--- config.mk ---
export PLATFORM = asap7
export DESIGN_NAME = mmio_parallel_port_flat
export DESIGN_NICKNAME = d
export VERILOG_FILES = /design/src/rtl/mmio_parallel_port_if.sv /design/src/rtl/mmio_parallel_port.sv /design/src/flat_wrapper.sv
export SDC_FILE = /design/constraint.sdc
export NUM_CORES = 1
export LEC_CHECK = 0
export BUFFER_PORTS_ARGS = -buffer_cell BUFx4_ASAP7_75t_R
export CAP_MARGIN = 15
export CORE_MARGIN = 1
export CORE_UTILIZATION = 56
export CORNER = BC
export DETAILED_ROUTE_END_ITERATION = 8
export PLACE_DENSITY = 0.86
export SETUP_SLACK_MARGIN = 2.0
export SLEW_MARGIN = 20
export SYNTH_ARGS = -nofsm -noshare
export SYNTH_HDL_FRONTEND = slang
export SYNTH_SLANG_ARGS = --single-unit
--- constraint.sdc ---
# times in ps, capacitances in fF
create_clock -name clk -period 200 [get_ports clk]
set_clock_uncertainty 20 [all_clocks]
set_input_delay 10 -clock clk [delete_from_list [all_inputs] [get_ports clk]]
set_output_delay 10 -clock clk [all_outputs]
set_load 3 [all_outputs]
--- src/rtl/mmio_parallel_port_if.sv ---
// Bus bundle between the core's data-address path and the parallel port:
// address and store data in, the load data and RAM write strobe out, plus
// the external channel pins and the interrupt line.
interface mmio_parallel_port_if #(
  parameter int DATA_W = 8,
  parameter int ADDR_W = 8,
  parameter int N_OUT  = 2,
  parameter int N_IN   = 2
);
  logic [ADDR_W-1:0]       address;
  logic [DATA_W-1:0]       wr_data;
  logic                    we;
  logic [DATA_W-1:0]       mem_rdata;
  logic [N_IN*DATA_W-1:0]  io_in;
  logic                    mem_we;
  logic [DATA_W-1:0]       rd_data;
  logic [N_OUT*DATA_W-1:0] io_out;
  logic                    irq;

  modport slave (
    input  address, wr_data, we, mem_rdata, io_in,
    output mem_we, rd_data, io_out, irq
  );

  modport master (
    output address, wr_data, we, mem_rdata, io_in,
    input  mem_we, rd_data, io_out, irq
  );
endinterface

--- src/rtl/mmio_parallel_port.sv ---
// Memory-mapped parallel port. A 16-word window at BASE holds the output
// channel registers, the synchronised input channels, a change STATUS
// register (write-1-to-clear) and an interrupt MASK. Every other address
// passes straight through to the data RAM.
module mmio_parallel_port #(
  parameter int              DATA_W = 8,
  parameter int              ADDR_W = 8,
  parameter int              N_OUT  = 2,
  parameter int              N_IN   = 2,
  parameter logic [ADDR_W-1:0] BASE = 8'hF0
) (
  input  logic                 clk,
  input  logic                 rst,
  mmio_parallel_port_if.slave  bus
);

  logic                   in_win;
  logic [3:0]             off;
  logic                   wr_win;
  logic [DATA_W-1:0]      out_q [N_OUT];
  logic [N_IN*DATA_W-1:0] sync1;
  logic [N_IN*DATA_W-1:0] sync2;
  logic [N_IN*DATA_W-1:0] prev;
  logic [N_IN-1:0]        status;
  logic [N_IN-1:0]        mask;
  logic [N_IN-1:0]        chg;
  logic [N_IN-1:0]        clr;
  logic [1:0]             cnt;
  logic                   armed;
  logic [DATA_W-1:0]      rd_win;

  assign in_win = (bus.address[ADDR_W-1:4] == BASE[ADDR_W-1:4]);
  assign off    = bus.address[3:0];
  assign wr_win = bus.we & in_win;

  // Output channel registers; offsets at or above N_OUT have no storage.
  always_ff @(posedge clk or posedge rst) begin
    if (rst) begin
      for (int i = 0; i < N_OUT; i++) out_q[i] <= '0;
    end else if (wr_win && !off[3]) begin
      for (int i = 0; i < N_OUT; i++)
        if (off[2:0] == 3'(i)) out_q[i] <= bus.wr_data;
    end
  end

  for (genvar g = 0; g < N_OUT; g++) begin : g_out
    assign bus.io_out[g*DATA_W +: DATA_W] = out_q[g];
  end

  // Two-flop synchroniser plus one history stage for change detection.
  always_ff @(posedge clk or posedge rst) begin
    if (rst) begin
      sync1 <= '0;
      sync2 <= '0;
      prev  <= '0;
    end else begin
      sync1 <= bus.io_in;
      sync2 <= sync1;
      prev  <= sync2;
    end
  end

  for (genvar g = 0; g < N_IN; g++) begin : g_chg
    assign chg[g] = (sync2[g*DATA_W +: DATA_W] != prev[g*DATA_W +: DATA_W]);
  end

  // Warm-up counter: the synchronisers start from zero after reset, so the
  // first real input value would look like a change until prev catches up.
  always_ff @(posedge clk or posedge rst) begin
    if (rst)               cnt <= 2'd0;
    else if (cnt != 2'd3)  cnt <= cnt + 2'd1;
  end

  assign armed = (cnt == 2'd3);
  assign clr   = (wr_win && off == 4'd12) ? bus.wr_data[N_IN-1:0] : '0;

  // STATUS: sticky change flags; a new change beats a same-cycle clear.
  always_ff @(posedge clk or posedge rst) begin
    if (rst) status <= '0;
    else     status <= (status & ~clr) | (chg & {N_IN{armed}});
  end

  // Interrupt mask register.
  always_ff @(posedge clk or posedge rst) begin
    if (rst)                          mask <= '0;
    else if (wr_win && off == 4'd13)  mask <= bus.wr_data[N_IN-1:0];
  end

  // Window read map, combinational from current register state.
  always_comb begin
    rd_win = '0;
    if (!off[3]) begin
      for (int i = 0; i < N_OUT; i++)
        if (off[2:0] == 3'(i)) rd_win = out_q[i];
    end else if (off[3:2] == 2'b10) begin
      for (int i = 0; i < N_IN; i++)
        if (off[1:0] == 2'(i)) rd_win = sync2[i*DATA_W +: DATA_W];
    end else if (off == 4'd12) begin
      rd_win[N_IN-1:0] = status;
    end else if (off == 4'd13) begin
      rd_win[N_IN-1:0] = mask;
    end
  end

  assign bus.mem_we  = bus.we & ~in_win;
  assign bus.rd_data = in_win ? rd_win : bus.mem_rdata;
  assign bus.irq     = |(status & mask);

endmodule

--- src/flat_wrapper.sv ---
// flat-port wrapper written by rule: the top's interface ports become plain ports
module mmio_parallel_port_flat 
#(
  parameter int              DATA_W = 8,
  parameter int              ADDR_W = 8,
  parameter int              N_OUT  = 2,
  parameter int              N_IN   = 2,
  parameter logic [ADDR_W-1:0] BASE = 8'hF0
)
  (clk, rst, bus_address, bus_wr_data, bus_we, bus_mem_rdata, bus_io_in, bus_mem_we, bus_rd_data, bus_io_out, bus_irq);
  mmio_parallel_port_if #(.DATA_W(DATA_W), .ADDR_W(ADDR_W), .N_OUT(N_OUT), .N_IN(N_IN)) bus_i ();
  input  logic clk;
  input  logic rst;
  input wire logic [$bits(bus_i.address)-1:0] bus_address;
  input wire logic [$bits(bus_i.wr_data)-1:0] bus_wr_data;
  input wire logic [$bits(bus_i.we)-1:0] bus_we;
  input wire logic [$bits(bus_i.mem_rdata)-1:0] bus_mem_rdata;
  input wire logic [$bits(bus_i.io_in)-1:0] bus_io_in;
  output wire logic [$bits(bus_i.mem_we)-1:0] bus_mem_we;
  output wire logic [$bits(bus_i.rd_data)-1:0] bus_rd_data;
  output wire logic [$bits(bus_i.io_out)-1:0] bus_io_out;
  output wire logic [$bits(bus_i.irq)-1:0] bus_irq;
  assign bus_i.address = bus_address;
  assign bus_i.wr_data = bus_wr_data;
  assign bus_i.we = bus_we;
  assign bus_i.mem_rdata = bus_mem_rdata;
  assign bus_i.io_in = bus_io_in;
  assign bus_mem_we = bus_i.mem_we;
  assign bus_rd_data = bus_i.rd_data;
  assign bus_io_out = bus_i.io_out;
  assign bus_irq = bus_i.irq;
  mmio_parallel_port #(.DATA_W(DATA_W), .ADDR_W(ADDR_W), .N_OUT(N_OUT), .N_IN(N_IN), .BASE(BASE)) u_core (.clk(clk), .rst(rst), .bus(bus_i));
endmodule
--- asap7_excerpts/config.mk ---
# Some lines of asap7/config.mk
# The design's config.mk overrides what is set with ?=.
export DONT_USE_CELLS          = *x1p*_ASAP7* *xp*_ASAP7*
export DONT_USE_CELLS          += SDF* ICG*
export PLACE_DENSITY ?= 0.60
export MIN_ROUTING_LAYER       ?= M2
export MIN_CLK_ROUTING_LAYER   ?= M4
export MAX_ROUTING_LAYER       ?= M7
--- asap7_excerpts/tech.lef ---
# Some lines of asap7/lef/asap7_tech_1x_201209.lef
LAYER M1
  TYPE ROUTING ;
  DIRECTION VERTICAL ;
  PITCH 0.036 ;
  WIDTH 0.018 ;
END M1
LAYER M2
  TYPE ROUTING ;
  DIRECTION HORIZONTAL ;
  WIDTH 0.018 ;
  PITCH 0.045 0.036 ;
END M2
LAYER M3
  TYPE ROUTING ;
  DIRECTION VERTICAL ;
  PITCH 0.036 ;
  WIDTH 0.018 ;
END M3
LAYER M4
  TYPE ROUTING ;
  DIRECTION HORIZONTAL ;
  PITCH 0.048 ;
  WIDTH 0.024 ;
END M4
LAYER M5
  TYPE ROUTING ;
  DIRECTION VERTICAL ;
  PITCH 0.048 ;
  WIDTH 0.024 ;
END M5
LAYER M6
  TYPE ROUTING ;
  DIRECTION HORIZONTAL ;
  PITCH 0.064 ;
  WIDTH 0.032 ;
END M6
LAYER M7
  TYPE ROUTING ;
  DIRECTION VERTICAL ;
  PITCH 0.064 ;
  WIDTH 0.032 ;
  TYPE ROUTING ;
  DIRECTION VERTICAL ;
END M7
# Some lines of asap7/lef/asap7sc7p5t_28_R_1x_220121a.lef
SITE asap7sc7p5t
  CLASS CORE ;
  SIZE 0.054 BY 0.270 ;
END asap7sc7p5t
--- asap7_excerpts/setRC.tcl ---
# Some lines of asap7/setRC.tcl
# kohm/um and fF/um, for estimates until the routed wires are extracted.
set_layer_rc -layer M2 -resistance 4.62311E-02 -capacitance 1.84542E-01
set_layer_rc -layer M3 -resistance 3.63251E-02 -capacitance 1.53955E-01
set_layer_rc -layer M4 -resistance 2.03083E-02 -capacitance 1.89434E-01
set_layer_rc -layer M5 -resistance 1.93005E-02 -capacitance 1.71593E-01
set_layer_rc -layer M6 -resistance 1.18619E-02 -capacitance 1.76146E-01
set_layer_rc -layer M7 -resistance 1.25311E-02 -capacitance 1.47030E-01
set_wire_rc -signal -resistance 3.23151E-02 -capacitance 1.73323E-01
set_wire_rc -clock -resistance 5.13971E-02 -capacitance 1.44549E-01
--- asap7_excerpts/cells.lib ---
/* Parts of the Liberty data used for synthesis and timing (excerpt, values as in the source).
   Cells: for some kinds of gate, the type with the most total area after synthesis (run 1). Some
   cells of the worst setup path after synthesis (run 1) are included. Delay tables are given for
   some arcs of that path, cut to the rows and columns near its slews and loads. Of an arc's
   conditions, only those that set its delay on the path are kept. Further tables are examples, with
   their first few index points only. All files have the units and conditions of the first. Other
   cells, attributes and tables are omitted. */
/* asap7/lib/NLDM/asap7sc7p5t_INVBUF_RVT_FF_nldm_220122.lib.gz */
library (asap7sc7p5t_INVBUF_RVT_FF_nldm_211120) {
  delay_model : table_lookup;
  capacitive_load_unit (1,ff);
  leakage_power_unit : "1pW";
  time_unit : "1ps";
  voltage_unit : "1V";
  nom_temperature : 0;
  nom_voltage : 0.77;
  operating_conditions (PVT_0P77V_0C) {
    process : 1;
    temperature : 0;
    voltage : 0.77;
  }
  lu_table_template (delay_template_7x7_x1) {
    variable_1 : input_net_transition;
    variable_2 : total_output_net_capacitance;
  }
  cell (BUFx12f_ASAP7_75t_R) {
    area : 0.26244;
    pin (Y) {
      direction : output;
      function : "A";
      timing () {
        related_pin : "A";
        timing_sense : positive_unate;
        timing_type : combinational;
        cell_fall (delay_template_7x7_x1) {
          index_1 ("5, 10, 20");
          index_2 ("5.76, 11.52, 23.04");
          values ( \
            "12.252, 13.9989, 16.9135", \
            "13.8548, 15.603, 18.5397", \
            "16.8647, 18.6264, 21.5805" \
          );
        }
      }
    }
    pin (A) {
      direction : input;
      capacitance : 2.60175;
      rise_capacitance : 2.60175;
      fall_capacitance : 2.59691;
    }
  }
  cell (BUFx6f_ASAP7_75t_R) {
    area : 0.1458;
    pin (Y) {
      direction : output;
      function : "A";
      timing () {
        related_pin : "A";
        timing_sense : positive_unate;
        timing_type : combinational;
        cell_fall (delay_template_7x7_x1) {
          index_1 ("5, 10, 20, 40");
          index_2 ("2.88, 5.76, 11.52");
          values ( \
            "11.6621, 13.293, 16.0337", \
            "13.3651, 14.9841, 17.745", \
            "16.4406, 18.0847, 20.795", \
            "20.8547, 22.59, 25.426" \
          );
        }
      }
    }
    pin (A) {
      direction : input;
      capacitance : 1.33316;
      rise_capacitance : 1.33316;
      fall_capacitance : 1.32962;
    }
  }
  cell (INVx1_ASAP7_75t_R) {
    area : 0.04374;
    leakage_power () {
      value : 32.6162;
    }
    pin (Y) {
      direction : output;
      function : "!A";
    }
    pin (A) {
      direction : input;
      capacitance : 0.683716;
      rise_capacitance : 0.683678;
      fall_capacitance : 0.683716;
    }
  }
}
/* asap7/lib/NLDM/asap7sc7p5t_OA_RVT_FF_nldm_211120.lib.gz */
library (asap7sc7p5t_OA_RVT_FF_nldm_211120) {
  lu_table_template (delay_template_7x7_x1) {
    variable_1 : input_net_transition;
    variable_2 : total_output_net_capacitance;
  }
  cell (OA21x2_ASAP7_75t_R) {
    area : 0.10206;
    leakage_power () {
      value : 118.393;
    }
    pin (Y) {
      direction : output;
      function : "(A1 * B) + (A2 * B)";
      timing () {
        related_pin : "B";
        timing_sense : positive_unate;
        timing_type : combinational;
        when : "(A1 * !A2)";
        cell_rise (delay_template_7x7_x1) {
          index_1 ("10, 20");
          index_2 ("1.44, 2.88");
          values ( \
            "17.1387, 19.688", \
            "18.9316, 21.4773" \
          );
        }
      }
    }
    pin (A1) {
      direction : input;
      capacitance : 0.618357;
      rise_capacitance : 0.61012;
      fall_capacitance : 0.618357;
    }
    pin (A2) {
      direction : input;
      capacitance : 0.64849;
      rise_capacitance : 0.64849;
      fall_capacitance : 0.648421;
    }
    pin (B) {
      direction : input;
      capacitance : 0.636321;
      rise_capacitance : 0.636321;
      fall_capacitance : 0.629252;
    }
  }
}
/* asap7/lib/NLDM/asap7sc7p5t_SIMPLE_RVT_FF_nldm_211120.lib.gz */
library (asap7sc7p5t_SIMPLE_RVT_FF_nldm_250407) {
  lu_table_template (delay_template_7x7) {
    variable_1 : input_net_transition;
    variable_2 : total_output_net_capacitance;
  }
  cell (NAND2x1_ASAP7_75t_R) {
    area : 0.08748;
    cell_leakage_power : 73.0228;
    leakage_power () {
      value : 73.0228;
    }
    pin (Y) {
      direction : output;
      function : "(!A) + (!B)";
      timing () {
        related_pin : "B";
        timing_sense : negative_unate;
        timing_type : combinational;
        cell_rise (delay_template_7x7) {
          index_1 ("5, 10, 20");
          index_2 ("0.72, 1.44, 2.88");
          values ( \
            "6.22961, 8.31209, 12.2772", \
            "7.80387, 9.91639, 13.8902", \
            "10.0462, 12.84, 17.2648" \
          );
        }
      }
    }
    pin (A) {
      direction : input;
      capacitance : 1.07898;
      rise_capacitance : 1.07898;
      fall_capacitance : 1.04531;
    }
    pin (B) {
      direction : input;
      capacitance : 1.08055;
      rise_capacitance : 1.07894;
      fall_capacitance : 1.08055;
    }
  }
  cell (OR3x1_ASAP7_75t_R) {
    area : 0.08748;
    pin (Y) {
      direction : output;
      function : "(A) + (B) + (C)";
      timing () {
        related_pin : "C";
        timing_sense : positive_unate;
        timing_type : combinational;
        cell_fall (delay_template_7x7) {
          index_1 ("5, 10, 20");
          index_2 ("0.72, 1.44, 2.88");
          values ( \
            "19.7481, 22.3152, 26.5745", \
            "20.6325, 23.1986, 27.4568", \
            "22.3352, 24.8895, 29.1497" \
          );
        }
      }
    }
    pin (A) {
      direction : input;
      capacitance : 0.653695;
      rise_capacitance : 0.653695;
      fall_capacitance : 0.652467;
    }
    pin (B) {
      direction : input;
      capacitance : 0.613187;
      rise_capacitance : 0.60146;
      fall_capacitance : 0.613187;
    }
    pin (C) {
      direction : input;
      capacitance : 0.646268;
      rise_capacitance : 0.633163;
      fall_capacitance : 0.646268;
    }
  }
  cell (OR5x1_ASAP7_75t_R) {
    area : 0.11664;
    pin (Y) {
      direction : output;
      function : "(A) + (B) + (C) + (D) + (E)";
      timing () {
        related_pin : "E";
        timing_sense : positive_unate;
        timing_type : combinational;
        cell_fall (delay_template_7x7) {
          index_1 ("5, 10, 20");
          index_2 ("0.72, 1.44");
          values ( \
            "31.5083, 34.6834", \
            "32.3439, 35.5111", \
            "33.7983, 36.968" \
          );
        }
      }
    }
    pin (A) {
      direction : input;
      capacitance : 0.56734;
      rise_capacitance : 0.56734;
      fall_capacitance : 0.565436;
    }
    pin (B) {
      direction : input;
      capacitance : 0.522478;
      rise_capacitance : 0.511084;
      fall_capacitance : 0.522478;
    }
    pin (C) {
      direction : input;
      capacitance : 0.520474;
      rise_capacitance : 0.508527;
      fall_capacitance : 0.520474;
    }
    pin (D) {
      direction : input;
      capacitance : 0.52088;
      rise_capacitance : 0.508005;
      fall_capacitance : 0.52088;
    }
    pin (E) {
      direction : input;
      capacitance : 0.561649;
      rise_capacitance : 0.547954;
      fall_capacitance : 0.561649;
    }
  }
  cell (XOR2x2_ASAP7_75t_R) {
    area : 0.16038;
    cell_leakage_power : 157.72;
    leakage_power () {
      value : 157.72;
    }
    pin (Y) {
      direction : output;
      function : "(A * !B) + (!A * B)";
    }
    pin (A) {
      direction : input;
      capacitance : 0.995826;
      rise_capacitance : 0.918719;
      fall_capacitance : 0.995826;
    }
    pin (B) {
      direction : input;
      capacitance : 1.08174;
      rise_capacitance : 1.08174;
      fall_capacitance : 1.0752;
    }
  }
}
/* asap7/lib/NLDM/asap7sc7p5t_SEQ_RVT_FF_nldm_220123.lib */
library (asap7sc7p5t_SEQ_RVT_FF_nldm_220123) {
  power_lut_template (passive_power_template_7x1) {
    variable_1 : input_transition_time;
  }
  cell (DFFASRHQNx1_ASAP7_75t_R) {
    area : 0.37908;
    leakage_power () {
      value : 190.671;
    }
    pin (QN) {
      direction : output;
      function : "IQN";
    }
    pin (CLK) {
      direction : input;
      capacitance : 0.503152;
      rise_capacitance : 0.503152;
      fall_capacitance : 0.502958;
      internal_power () {
        when : "(!D * !RESETN * !SETN * !QN)";
        rise_power (passive_power_template_7x1) {
          index_1 ("5, 10, 20");
          values ( \
            "0.3345, 0.32966, 0.324972" \
          );
        }
      }
    }
    pin (D) {
      direction : input;
      capacitance : 0.623429;
      rise_capacitance : 0.623429;
      fall_capacitance : 0.620511;
    }
    pin (RESETN) {
      direction : input;
      capacitance : 0.802909;
      rise_capacitance : 0.802909;
      fall_capacitance : 0.800303;
    }
    pin (SETN) {
      direction : input;
      capacitance : 1.16446;
      rise_capacitance : 1.16211;
      fall_capacitance : 1.16446;
    }
    ff (IQN,IQNN) {
      clear : "!SETN";
      clocked_on : "CLK";
      next_state : "!D";
      preset : "!RESETN";
    }
  }
}
== Word-level counts from Yosys, hierarchy flattened ==
Index checks and enable logic that the tools add are counted.
Word-level totals
  bits in registers: 70
  input bits: 43
  output and inout bits: 26
  word-level logic and storage cells: 47
Cells by class
  $add $sub $neg: 1
  equal/unequal tests: 10
  mux-type cells: 11
  bitwise gates (word level): 8
  reductions and logical operators: 9
Operators by type and width (count)
  8-bit 2-to-1 mux: 6
  8-bit inequality test: 2
  4-bit == test (second input constant): 3
  2-bit 2-to-1 mux: 4
  2-bit bitwise AND: 3
  6-bit 2-to-1 mux: 1
  2-bit == test (second input constant): 2
  2-bit AND reduction: 2
  3-bit by 1-bit == test with 1-bit output (second input constant): 1
  1-bit logical AND: 3
  3-bit zero test: 1
  2-bit by 1-bit adder with 2-bit output (second input constant): 1
  1-bit bitwise AND: 2
  2-bit by 1-bit == test with 1-bit output (second input constant): 1
  2-bit zero test: 1
  2-bit inequality test (second input constant): 1
  2-bit inverter: 1
  2-bit bitwise OR: 1
  2-bit OR reduction: 1
  1-bit zero test: 1
  1-bit inverter: 1

== Depth between registers and ports, before layout ==
Gate-level depths: netlist (run 1).
  depth after elaboration: 7
  mapped depth: 7
  mapped depth without buffers: 4

== Worst setup path after synthesis (run 1) ==
No wires, ideal clock.
  path type: input to register
  start: input port bus_address[1]
  end: register u_core.out_q, in the netlist u_core.bus.io_out[7]
  library setup time: 14.6 ps
  arrival time: 133.3 ps
  data required time: 165.4 ps
  path slack: 32.0 ps
  cell stages on the path: 7
  path buffers: 3
  cell sequence: BUFx6f -> OR3x1 -> OR5x1 -> BUFx6f -> BUFx12f -> NAND2x1 -> OA21x2
Between the ends
  longest elaborated chain between the ends: 2
Ends and longest elaborated chain
  start, declared: line flat_wrapper.sv:14  | input wire logic [$bits(bus_i.address)-1:0] bus_address;
  3-bit zero test: line mmio_parallel_port.sv:42  | if (off[2:0] == 3'(i)) out_q[i] <= bus.wr_data;
  2-bit AND reduction (no source line)
  end signal, assigned by index: line mmio_parallel_port.sv:42
  end, declared: line mmio_parallel_port.sv:20  | logic [DATA_W-1:0] out_q [N_OUT];
Every way passes these cells.
A chain may end at the register's enable or synchronous reset.

== Worst setup path in the final report (run 1) ==
  start: register u_core.sync2[1]
  end: output port bus_rd_data[1]
Between the ends
  longest elaborated chain between the ends: 5
Ends and longest elaborated chain
  start, declared: line mmio_parallel_port.sv:22  | logic [N_IN*DATA_W-1:0] sync2;
  start signal, assigned: line mmio_parallel_port.sv:58  | sync2 <= sync1;
  8-bit 2-to-1 mux (2 in a row): line mmio_parallel_port.sv:97  | if (off[1:0] == 2'(i)) rd_win = sync2[i*DATA_W +: DATA_W];
  2-bit 2-to-1 mux: line mmio_parallel_port.sv:95  | end else if (off[3:2] == 2'b10) begin
  8-bit 2-to-1 mux: line mmio_parallel_port.sv:92  | if (!off[3]) begin
  8-bit 2-to-1 mux: line mmio_parallel_port.sv:106  | assign bus.rd_data = in_win ? rd_win : bus.mem_rdata;
  end, declared: line flat_wrapper.sv:20  | output wire logic [$bits(bus_i.rd_data)-1:0] bus_rd_data;
Every way passes these cells.

== The excerpt's cells in the synthesized netlist (run 1) ==
Cells by type
  DFFASRHQNx1: count 70, area 26.536 um^2
  XOR2x2: count 16, area 2.566 um^2
  INVx1: count 57, area 2.493 um^2
  OA21x2: count 18, area 1.837 um^2
  NAND2x1: count 19, area 1.662 um^2
  OR5x1: count 4, area 0.467 um^2
  BUFx6f: count 2, area 0.292 um^2
  BUFx12f: count 1, area 0.262 um^2
  OR3x1: count 2, area 0.175 um^2
  types not in the excerpt (19): count 85, area 8.748 um^2
  all cells: count 274, area 45.038 um^2

== Worst setup path after synthesis (run 1), arc by arc ==
No wires, ideal clock.
Start of the path
  path type: input to register
  input arrival: 10.0 ps
Arcs
  BUFx6f: timing arc A to Y, edges fall to fall, input slew 0.0 ps, fanout 9, output load 8.21 fF, cell delay 12.8 ps, arrival at the output 22.8 ps
  OR3x1: timing arc C to Y, edges fall to fall, input slew 10.3 ps, fanout 1, output load 0.56 fF, cell delay 20.1 ps, arrival at the output 42.9 ps
  OR5x1: timing arc E to Y, edges fall to fall, input slew 7.8 ps, fanout 1, output load 1.33 fF, cell delay 34.7 ps, arrival at the output 77.5 ps
  BUFx6f: timing arc A to Y, edges fall to fall, input slew 14.7 ps, fanout 7, output load 9.08 fF, cell delay 18.0 ps, arrival at the output 95.6 ps
  BUFx12f: timing arc A to Y, edges fall to fall, input slew 11.3 ps, fanout 10, output load 7.35 fF, cell delay 14.7 ps, arrival at the output 110.3 ps
  NAND2x1: timing arc B to Y, edges fall to rise, input slew 7.3 ps, fanout 1, output load 0.64 fF, cell delay 6.7 ps, arrival at the output 117.0 ps
  OA21x2: timing arc B to Y, edges rise to rise, input slew 13.7 ps, fanout 1, output load 0.62 fF, cell delay 16.4 ps, arrival at the output 133.3 ps
End of the path
  arrival time: 133.3 ps
  data required time: 165.4 ps
  path slack: 32.0 ps

==> results of run 1 <==
## stage by stage
step                      cell area [um^2]  setup slack, ps  TNS, ps   util
after floorplan                       48.1             32.0        0      -
after global placement                56.4             23.0        0  0.733
after detailed placement              56.4             19.4        0  0.733
after CTS                             67.3            -11.5    -44.6  0.875
after global routing                  70.9            -28.4     -142  0.921
final                                 70.9            -22.9     -104  0.921
## sequential cells by signal, summed over array words and instances, names as in the netlist
signal and cells:
u_core.bus.io_out 16, u_core.cnt 2, u_core.mask 2, u_core.prev 16
u_core.status 2, u_core.sync1 16, u_core.sync2 16
## worst register-to-register path, stage delays in order, from the launching register on
cell and delay, ps:
DFFASRHQNx1 56, BUFx3 20, XOR2x2 18, OR4x1 27, OR5x1 30, AO21x1 19
## Yosys cell counts
cell type | count | area (um^2)
DFFASRHQNx1 | 70 | 26.5
NAND2x1 | 19 | 1.66
AND4x1 | 3 | 0.306
TIEHIx1 | 1 | 0.0437
AND3x1 | 1 | 0.0875
BUFx6f | 2 | 0.292
OA31x2 | 2 | 0.437
NOR3x1 | 1 | 0.160
AO21x1 | 16 | 1.40
BUFx12f | 1 | 0.262
OR5x1 | 4 | 0.467
XOR2x2 | 16 | 2.57
AO22x1 | 1 | 0.131
INVx1 | 57 | 2.49
NAND3x1 | 1 | 0.160
OR2x2 | 11 | 0.962
AND5x1 | 2 | 0.233
OR3x1 | 2 | 0.175
NOR2x1 | 14 | 1.22
AO221x1 | 2 | 0.292
AND2x2 | 2 | 0.175
BUFx4f | 1 | 0.117
AOI21x1 | 2 | 0.233
OA21x2 | 18 | 1.84
BUFx2 | 7 | 0.510
OA211x2 | 6 | 0.700
OA22x2 | 8 | 1.17
OR4x1 | 4 | 0.408
## timing repair
| action | CTS | global route |
|---|---|---|
| hold buffers | 102 | 39 |
| hold endpoints to repair | 106 | 14 |
| setup buffers | 12 | 8 |
| resized for setup | 16 | 0 |
| setup endpoints to repair | 8 | 8 |
| pin swaps | 15 | 4 |
## final cells by class
class	instances	area [um^2]	area share
clock buffer	11	1.12	0.0158
clock inverter	5	0.962	0.0136
inverter	57	2.51	0.0354
multi-input combinational	135	14.8	0.209
sequential	70	26.5	0.374
tap	64	1.87	0.0263
tie	70	3.06	0.0432
timing repair buffer	236	20.0	0.283
## layer usage
layer	up-vias	GRT usage	wire length [um]
M1	1409	-	-
M2	2176	0.224	386
M3	530	0.253	773
M4	106	0.0366	204
M5	0	0.0449	109
M6	0	0	0
M7	-	0	0
## cell families (layout without fill, tap and decap cells)
family	Yosys count	after routing	share of synthesized area
other	1	70	0.000971
DFF	70	70	0.589
buffers and inverters	68	309	0.0816
xor gates and xnor gates	16	16	0.0570
AOI/OAI and AO/OA	55	55	0.138
and+or+nand+nor	64	64	0.134
## path summary, 6_finish.rpt
kind                                 start               endpoint  slack (ps)  depth (start not counted)
min                           bus_io_in[0]        u_core.sync1[0]           3                          6
min in group asynchronous              rst        u_core.prev[10]           9                          7
max reg2reg                u_core.sync2[6]       u_core.status[0]           7                          5
max                        u_core.sync2[1]         bus_rd_data[1]         -23                          5
max in group asynchronous              rst  u_core.bus.io_out[13]         119                          7
min reg2reg                u_core.sync1[5]        u_core.sync2[5]           9                          1
## where the power goes
group          switching (uW)  internal [uW]
logic                     122            161
registers                18.1            440
clock network             229            153
total                     369            754
==> run metrics, run 1 <==
status=complete, but fails checks; failing checks=setup timing; CP max stage cell=DFFASRHQNx1; Fin Hold WS=between 3 and 4 ps; cts bufs inserted=9; Final Slew Violations=0; Placed Instances=about 470; Static Leakage=approximately 0.038 uW; critical path cell sequence=NOR2x1 -> AO21x1 -> AO221x1 -> OA31x2 -> BUFx6f; Nets=about 620; row cnt=32; Crit path arrival time=slightly below 200 ps; PortBufs=just under 70; pwr/cell area=between 15,000 and 20,000 nW/um^2; Overflow after GRT=0; most frequent cells in the layout=150 x BUFx2, 70 x DFFASRHQNx1, 70 x TIEHIx1; # IOs=69; Die X=between 10 and 15 um; clock insertion delay at the later pin of the skew report=50 ps; post-route insts no fill=between 600 and 700; RSZ-0062 raised after global routing=true; crit-path max cell delay=56 ps; Power, Total=1120 uW; YS warnings=1; WL/cell=around 2.3 um; post-DP HPWL=620 um; number of buffer and inverter stages on the critical path=1; Post-Synthesis Cells=274; kind of critical path=reg -> out; Synth cell types=28; Max-cap violations=0; Starting Density=0.585; clock-pin transition on the worst setup and hold timing paths=37 ps; share of cells above drive strength 1=0.541; Detail Route Antenna Nets=0; DR pass1 iterations=4; Hold WC Path Type=in -> reg; global-route wire length before repair=1760 um; Seq/Total Area, Yosys=0.589; Die H=around 11 um; synthesized area=roughly 45 um^2; Post-route DRC=0; final worst slack=-22.9 ps; Clock Tree Root=BUFx2; CTS tree=built; Routed WL=around 1500 um; Initial DRC Count=around 160; CORE AREA=between 70 and 80 um^2; Tmin final=around 220 ps; GRT Total Usage=0.115; Ant. Diodes=0; number of hold violations in the final report=0; H-Tree Depth=3; CTS Sinks=70; Rel. slew slack=0.745; largest net degree at the start of global routing=30; fill count=186; Vias/cell=~6.5; Area Overhead vs Synth=57.4%; clock buffer depth=2; Syn Area/Cell=0.164 um^2; vias in the first global route=about 3,600; Tcrit/Tclk final=1.11; synthesized flop and latch total=70; Die ar.=120 um^2; top fanout value on the critical path=3; routed via count=approximately 4,200; CP Capture Type=primary output; Slew @ Worst Pin=between 80 and 90 ps; Top Family by Delay on Critical Path=compound AO/OA/AOI/OAI gates; Setup violations, final=8; critical path launch point type=register; commonest non-fill, non-tap cell in the layout=BUFx2; Req. time, crit path=170 ps; Max Freq=around 4500 MHz; gp weighted congestion=~0.59; worst vdd ir=between 5 and 6 mV
No activity file was read; power rests on OpenSTA's default activity.
==> inputs of run 2 (changes only) <==
--- a/config.mk
+++ b/config.mk
@@ -5,13 +5,13 @@
 export SDC_FILE = /design/constraint.sdc
 export NUM_CORES = 1
 export LEC_CHECK = 0
+export ABC_AREA = 1
 export BUFFER_PORTS_ARGS = -buffer_cell BUFx4_ASAP7_75t_R
 export CAP_MARGIN = 15
-export CORE_MARGIN = 1
 export CORE_UTILIZATION = 56
 export CORNER = BC
 export DETAILED_ROUTE_END_ITERATION = 8
-export PLACE_DENSITY = 0.86
+export PLACE_DENSITY = 0.85
 export SETUP_SLACK_MARGIN = 2.0
 export SLEW_MARGIN = 20
 export SYNTH_ARGS = -nofsm -noshare
==> run metrics, run 2 <==
Final Slew Violations=0; ys async rst share=1.00; Clock Tree Root=BUFx2; most frequent cell after synthesis=DFFASRHQNx1; synthesized flop and latch total=70; failing checks=setup timing; kind of critical path=reg -> out; Setup violations, final=2; XOR/XNOR share of the synthesized area=0.0524; Post-Synthesis Cells=~300; Syn Area/Cell=0.166 um^2; CORE AREA=around 85 um^2; Tmin final=roughly 200 ps; post-route insts no fill=slightly below 700; Placed Instances=approximately 500; Detail Route Antenna Nets=0; cts bufs inserted=9; clock insertion delay at the later pin of the skew report=49 ps; Hold WC Path Type=in -> reg; GRT Total Usage=0.107; clock buffer depth=2; post-synthesis compound-gate area fraction=0.135; largest cells by area after synthesis=DFFASRHQNx1 54%, AOI21x1 6.7%, NOR2x1 6.3%; critical path launch point type=register; Static Leakage=between 0.04 and 0.05 uW; cell taking the most area after synthesis=DFFASRHQNx1; WL M3=721 um; top layer in use=M5; Setup crit start=u_core.sync2[0]; Crit path arrival time=172 ps; YS warnings=1; global-route wire length before repair=roughly 1700 um; Max-cap violations=0; status=complete, but fails checks; routed via count=about 4,100; H-Tree Depth=3; reg2reg setup slack=about 26 ps; Die ar.=between 100 and 150 um^2; Slew @ Worst Pin=~67 ps; most frequent cells in the layout=154 x BUFx2, 70 x DFFASRHQNx1, 70 x TIEHIx1; R2R cell count=7; ys flop type=DFFASRHQNx1; CTS tree=built; reg2reg end=u_core.status[0]; # IOs=slightly below 70; largest family of logic cells by synthesized area=simple AND/OR/NAND/NOR gates; RSZ-0062 raised after global routing=true; setup TNS=-4.03 ps; row cnt=34; WL/cell=~1.9 um; top fanout value on the critical path=2; PortBufs=between 60 and 70; synthesized area=just under 50 um^2; Max Freq=about 4900 MHz; Vias/cell=5.96; Initial DRC Count=around 100; Die H=between 10 and 15 um; Req. time, crit path=170 ps; Tcrit/Tclk final=1.01; Power, Total=around 1000 uW; Seq/Total Area, Yosys=0.542; Rel. slew slack=0.792; M2 wire length=between 300 and 400 um; Overflow after GRT=0; post-DP HPWL=669 um; Ant. Diodes=0; CP endpoint=bus_rd_data[0]; CTS Sinks=70; gp weighted congestion=~0.56; post-synthesis simple-gate area fraction=0.192; largest net degree at the start of global routing=36; Area Overhead vs Synth=52.4%; DR pass1 iterations=4; worst vdd ir=5.77 mV; Post-synth top cells=70 x DFFASRHQNx1, 58 x INVx1, 35 x NOR2x1, 28 x AOI21x1, 18 x NOR3x1; pwr/cell area=14,100 nW/um^2; top-area cell type share of the netlist area=0.542; CP Capture Type=primary output; Starting Density=0.574; share of cells above drive strength 1=0.494; M4 Wirelength=about 170 um; clock-pin transition on the worst setup and hold timing paths=approximately 32 ps; adder-cell area share of the yosys netlist=0; r2r startpoint=u_core.sync2[6]; final worst slack=-2.41 ps; vias in the first global route=about 3,700; Post-route DRC=0; commonest non-fill, non-tap cell in the layout=BUFx2; Nets=roughly 650; Die X=between 10 and 15 um; Routed WL=~1300 um; Synth cell types=25; number of hold violations in the final report=0
-- run 2: changes by cell type in the layout (fill, tap and decap cells not counted), moves of 9 or more --
cell / change
AOI21x1: +26
INVx2: +9
AO21x1: -16
NOR3x1: +17
NOR2x1: +21
OA21x2: -11
OAI21x1: +14
-- run 2: logic make-up (layout without fill, tap and decap cells) --
group | Yosys count | count (layout)
compound gates | 56 | 56
flops | 70 | 70
simple gates | 85 | 85
xor+xnor | 16 | 16
buf+inv | 67 | 318
other cells | 1 | 70
-- run 2: final cells by class --
type	count	area [um^2]
Clock buffer	10	0.729
Tie cell	70	3.06
Fill cell	284	10.7
Clock inverter	6	0.554
Tap cell	68	1.98
Sequential cell	70	26.5
Timing Repair Buffer	242	20.4
Inverter	60	2.81
Multi-Input combinational cell	157	18.6
-- run 2: worst min-delay path by stage --
stage / to / cells after the start / slack (ps) / from
5_1_grt: u_core.bus.io_out[11] / 7 / 0.7 / bus_address[3]
6_report: u_core.bus.io_out[11] / 7 / 2 / bus_address[3]
2_1_floorplan: u_core.sync1[0] / 0 / -20 / bus_io_in[0]
3_5_place_dp: u_core.sync1[14] / 1 / -4 / bus_io_in[14]
3_3_place_gp: u_core.sync1[7] / 1 / -4 / bus_io_in[7]
4_1_cts: u_core.sync1[6] / 3 / -33 / bus_io_in[6]
-- run 2: repair_timing --
action	4_1_cts	5_1_grt
pin swaps	6	8
hold buffers	107	37
setup buffers	10	11
hold endpoints to repair	106	15
resized for setup	5	11
setup endpoints to repair	7	8
-- run 2: per-stage QoR --
stage                     setup WS [ps]  utilization  cell area [um^2]  hold slack, ps
after floorplan                    41.7            -              52.0           -20.0
after global placement             24.8        0.713              60.8           -3.77
after detailed placement           23.6        0.713              60.8           -3.72
after CTS                         -5.77        0.830              70.8           -33.0
after global routing              -11.1        0.875              74.6           0.697
final                             -2.41        0.875              74.6            1.80
-- run 2: report_power, final --
| group | internal [uW] | switching, uW | leakage, uW |
|---|---|---|---|
| Combinational | 139 | 128 | 0.0311 |
| Clock | 89.7 | 221 | 0.000859 |
| Sequential | 451 | 19.0 | 0.00853 |
-- run 2: worst max-delay path, stage by stage (launching register included) --
cell	delay [ps]
DFFASRHQNx1	49
INVx1	14
NAND2x1	9
AOI21x1	12
NOR3x1	13
AOI21x1	10
BUFx4f	15
-- run 2: routing by layer --
metal | GRT usage | up-vias
M2 | 0.224 | 2164
M6 | 0 | 0
M4 | 0.0312 | 64
M3 | 0.231 | 378
M1 | - | 1467
M7 | 0 | -
M5 | 0.0383 | 0
==> inputs of run 3 (changes only) <==
--- a/config.mk
+++ b/config.mk
@@ -5,13 +5,12 @@
 export SDC_FILE = /design/constraint.sdc
 export NUM_CORES = 1
 export LEC_CHECK = 0
-export ABC_AREA = 1
 export BUFFER_PORTS_ARGS = -buffer_cell BUFx4_ASAP7_75t_R
 export CAP_MARGIN = 15
-export CORE_UTILIZATION = 56
+export CORE_UTILIZATION = 47
 export CORNER = BC
 export DETAILED_ROUTE_END_ITERATION = 8
-export PLACE_DENSITY = 0.85
+export PLACE_DENSITY = 0.75
 export SETUP_SLACK_MARGIN = 2.0
 export SLEW_MARGIN = 20
 export SYNTH_ARGS = -nofsm -noshare
==> run metrics, run 3 (same netlist as run 1, synthesis figures left out) <==
Slew @ Worst Pin=83.2 ps; Max Freq=4690 MHz; pwr/cell area=~15,000 nW/um^2; Power, Total=roughly 1000 uW; kind of critical path=reg -> out; Tmin final=between 200 and 250 ps; RSZ-0062 raised after global routing=true; most frequent cells in the layout=141 x BUFx2, 70 x DFFASRHQNx1, 70 x TIEHIx1; M2 wire length=331 um; Die ar.=139 um^2; H-Tree Depth=3; CORE AREA=between 90 and 100 um^2; GRT Total Usage=0.0879; Starting Density=0.490; final worst slack=-13.2 ps; Die H=between 10 and 15 um; Max-cap violations=0; Req. time, crit path=170 ps; Post-route DRC=0; Setup violations, final=8; Tcrit/Tclk final=1.07; Final Slew Violations=0; WL M3=573 um; DR pass1 iterations=4; number of hold violations in the final report=0; Nets=a little over 600; Initial DRC Count=38; setup TNS=-39.5 ps; Routed WL=between 1000 and 1500 um; row cnt=35; WL/cell=roughly 1.6 um; clock insertion delay at the later pin of the skew report=between 40 and 50 ps; top layer in use=M5; vias in the first global route=around 3,500; Overflow after GRT=0; failing checks=setup timing; M4 Wirelength=92 um; Rel. slew slack=0.740; Detail Route Antenna Nets=0; Die X=approximately 12 um; CTS tree=built; CP Capture Type=primary output; clock-pin transition on the worst setup and hold timing paths=a little under 30 ps; Area Overhead vs Synth=54.8%; status=complete, but fails checks; Hold WC Path Type=in -> reg; worst vdd ir=~4.5 mV; share of cells above drive strength 1=0.536; final instance area=~70 um^2; Vias/cell=5.64; critical path launch point type=register; global-route wire length before repair=around 1500 um; CTS Sinks=70; cts bufs inserted=9; Crit path arrival time=around 180 ps; area of the multi-input gates=14.8 um^2; commonest non-fill, non-tap cell in the layout=BUFx2; Clock Tree Root=BUFx2; PortBufs=about 70; gp weighted congestion=approximately 0.55; dpl cell area=between 50 and 60 um^2; Place WS=19.7 ps; largest net degree at the start of global routing=38; Ant. Diodes=0; clock buffer depth=2; top fanout value on the critical path=3; post-DP HPWL=629 um; fill count=400; Reg area=around 27 um^2; routed via count=3,642; # IOs=between 60 and 70; Static Leakage=between 0.03 and 0.04 uW
==> run 3: area by class of cell <==
type	instances	share of cell area
clock buffers	10	0.0119
clock inverters	6	0.00774
inverters	57	0.0362
multi-input cells	135	0.212
flip-flops and latches	70	0.381
well taps	70	0.0293
tie cells	70	0.0439
repair buffers	228	0.278
==> run 3: stage by stage <==
stage | hold slack [ps] | std cells | utilization
6_report | 2.65 | 646 | 0.759
5_1_grt | 0.978 | 646 | 0.759
4_1_cts | -32.8 | 613 | 0.732
3_5_place_dp | -3.72 | 476 | 0.615
3_3_place_gp | -3.75 | 476 | 0.615
2_1_floorplan | -20.0 | 343 | -
==> run 3: worst max-delay path: stages (launching register included) <==
cell and delay [ps]:
DFFASRHQNx1 54, NOR2x1 10, AO21x1 17, AO221x1 23, OA31x2 18, BUFx6f 13
==> run 3: metal layers <==
| metal | track usage | up-vias |
|---|---|---|
| M6 | 0 | 0 |
| M5 | 0.0304 | 0 |
| M4 | 0.0279 | 39 |
| M1 | - | 1393 |
| M3 | 0.195 | 212 |
| M7 | 0 | - |
| M2 | 0.176 | 1998 |
==> run 3: worst paths after layout <==
path / startpoint / endpoint / slack (ps) / depth (start not counted)
worst max-delay path: u_core.sync2[1] / bus_rd_data[1] / -13 / 5
worst min-delay path: bus_wr_data[1] / u_core.status[1] / 3 / 6
worst max register to register: u_core.sync2[13] / u_core.status[1] / 18 / 6
worst min register to register: u_core.sync1[13] / u_core.sync2[13] / 10 / 1
max in group asynchronous: rst / u_core.status[0] / 121 / 7
min in group asynchronous: rst / u_core.sync2[5] / 10 / 7
==> run 3: repair_timing <==
| item | 4_1_cts | 5_1_grt |
|---|---|---|
| endpoints found under the hold margin | 106 | 10 |
| pin swaps | 14 | 0 |
| hold buffers | 104 | 28 |
| setup endpoints to repair | 8 | 8 |
| gates resized for setup | 16 | 1 |
| setup buffers | 17 | 5 |
==> run 3: where the power goes <==
group	switching [uW]	leakage [uW]	internal [uW]
clock	211	0.000951	105
combinational	109	0.0278	157
sequential	15.3	0.00831	440
total	336	0.0371	702
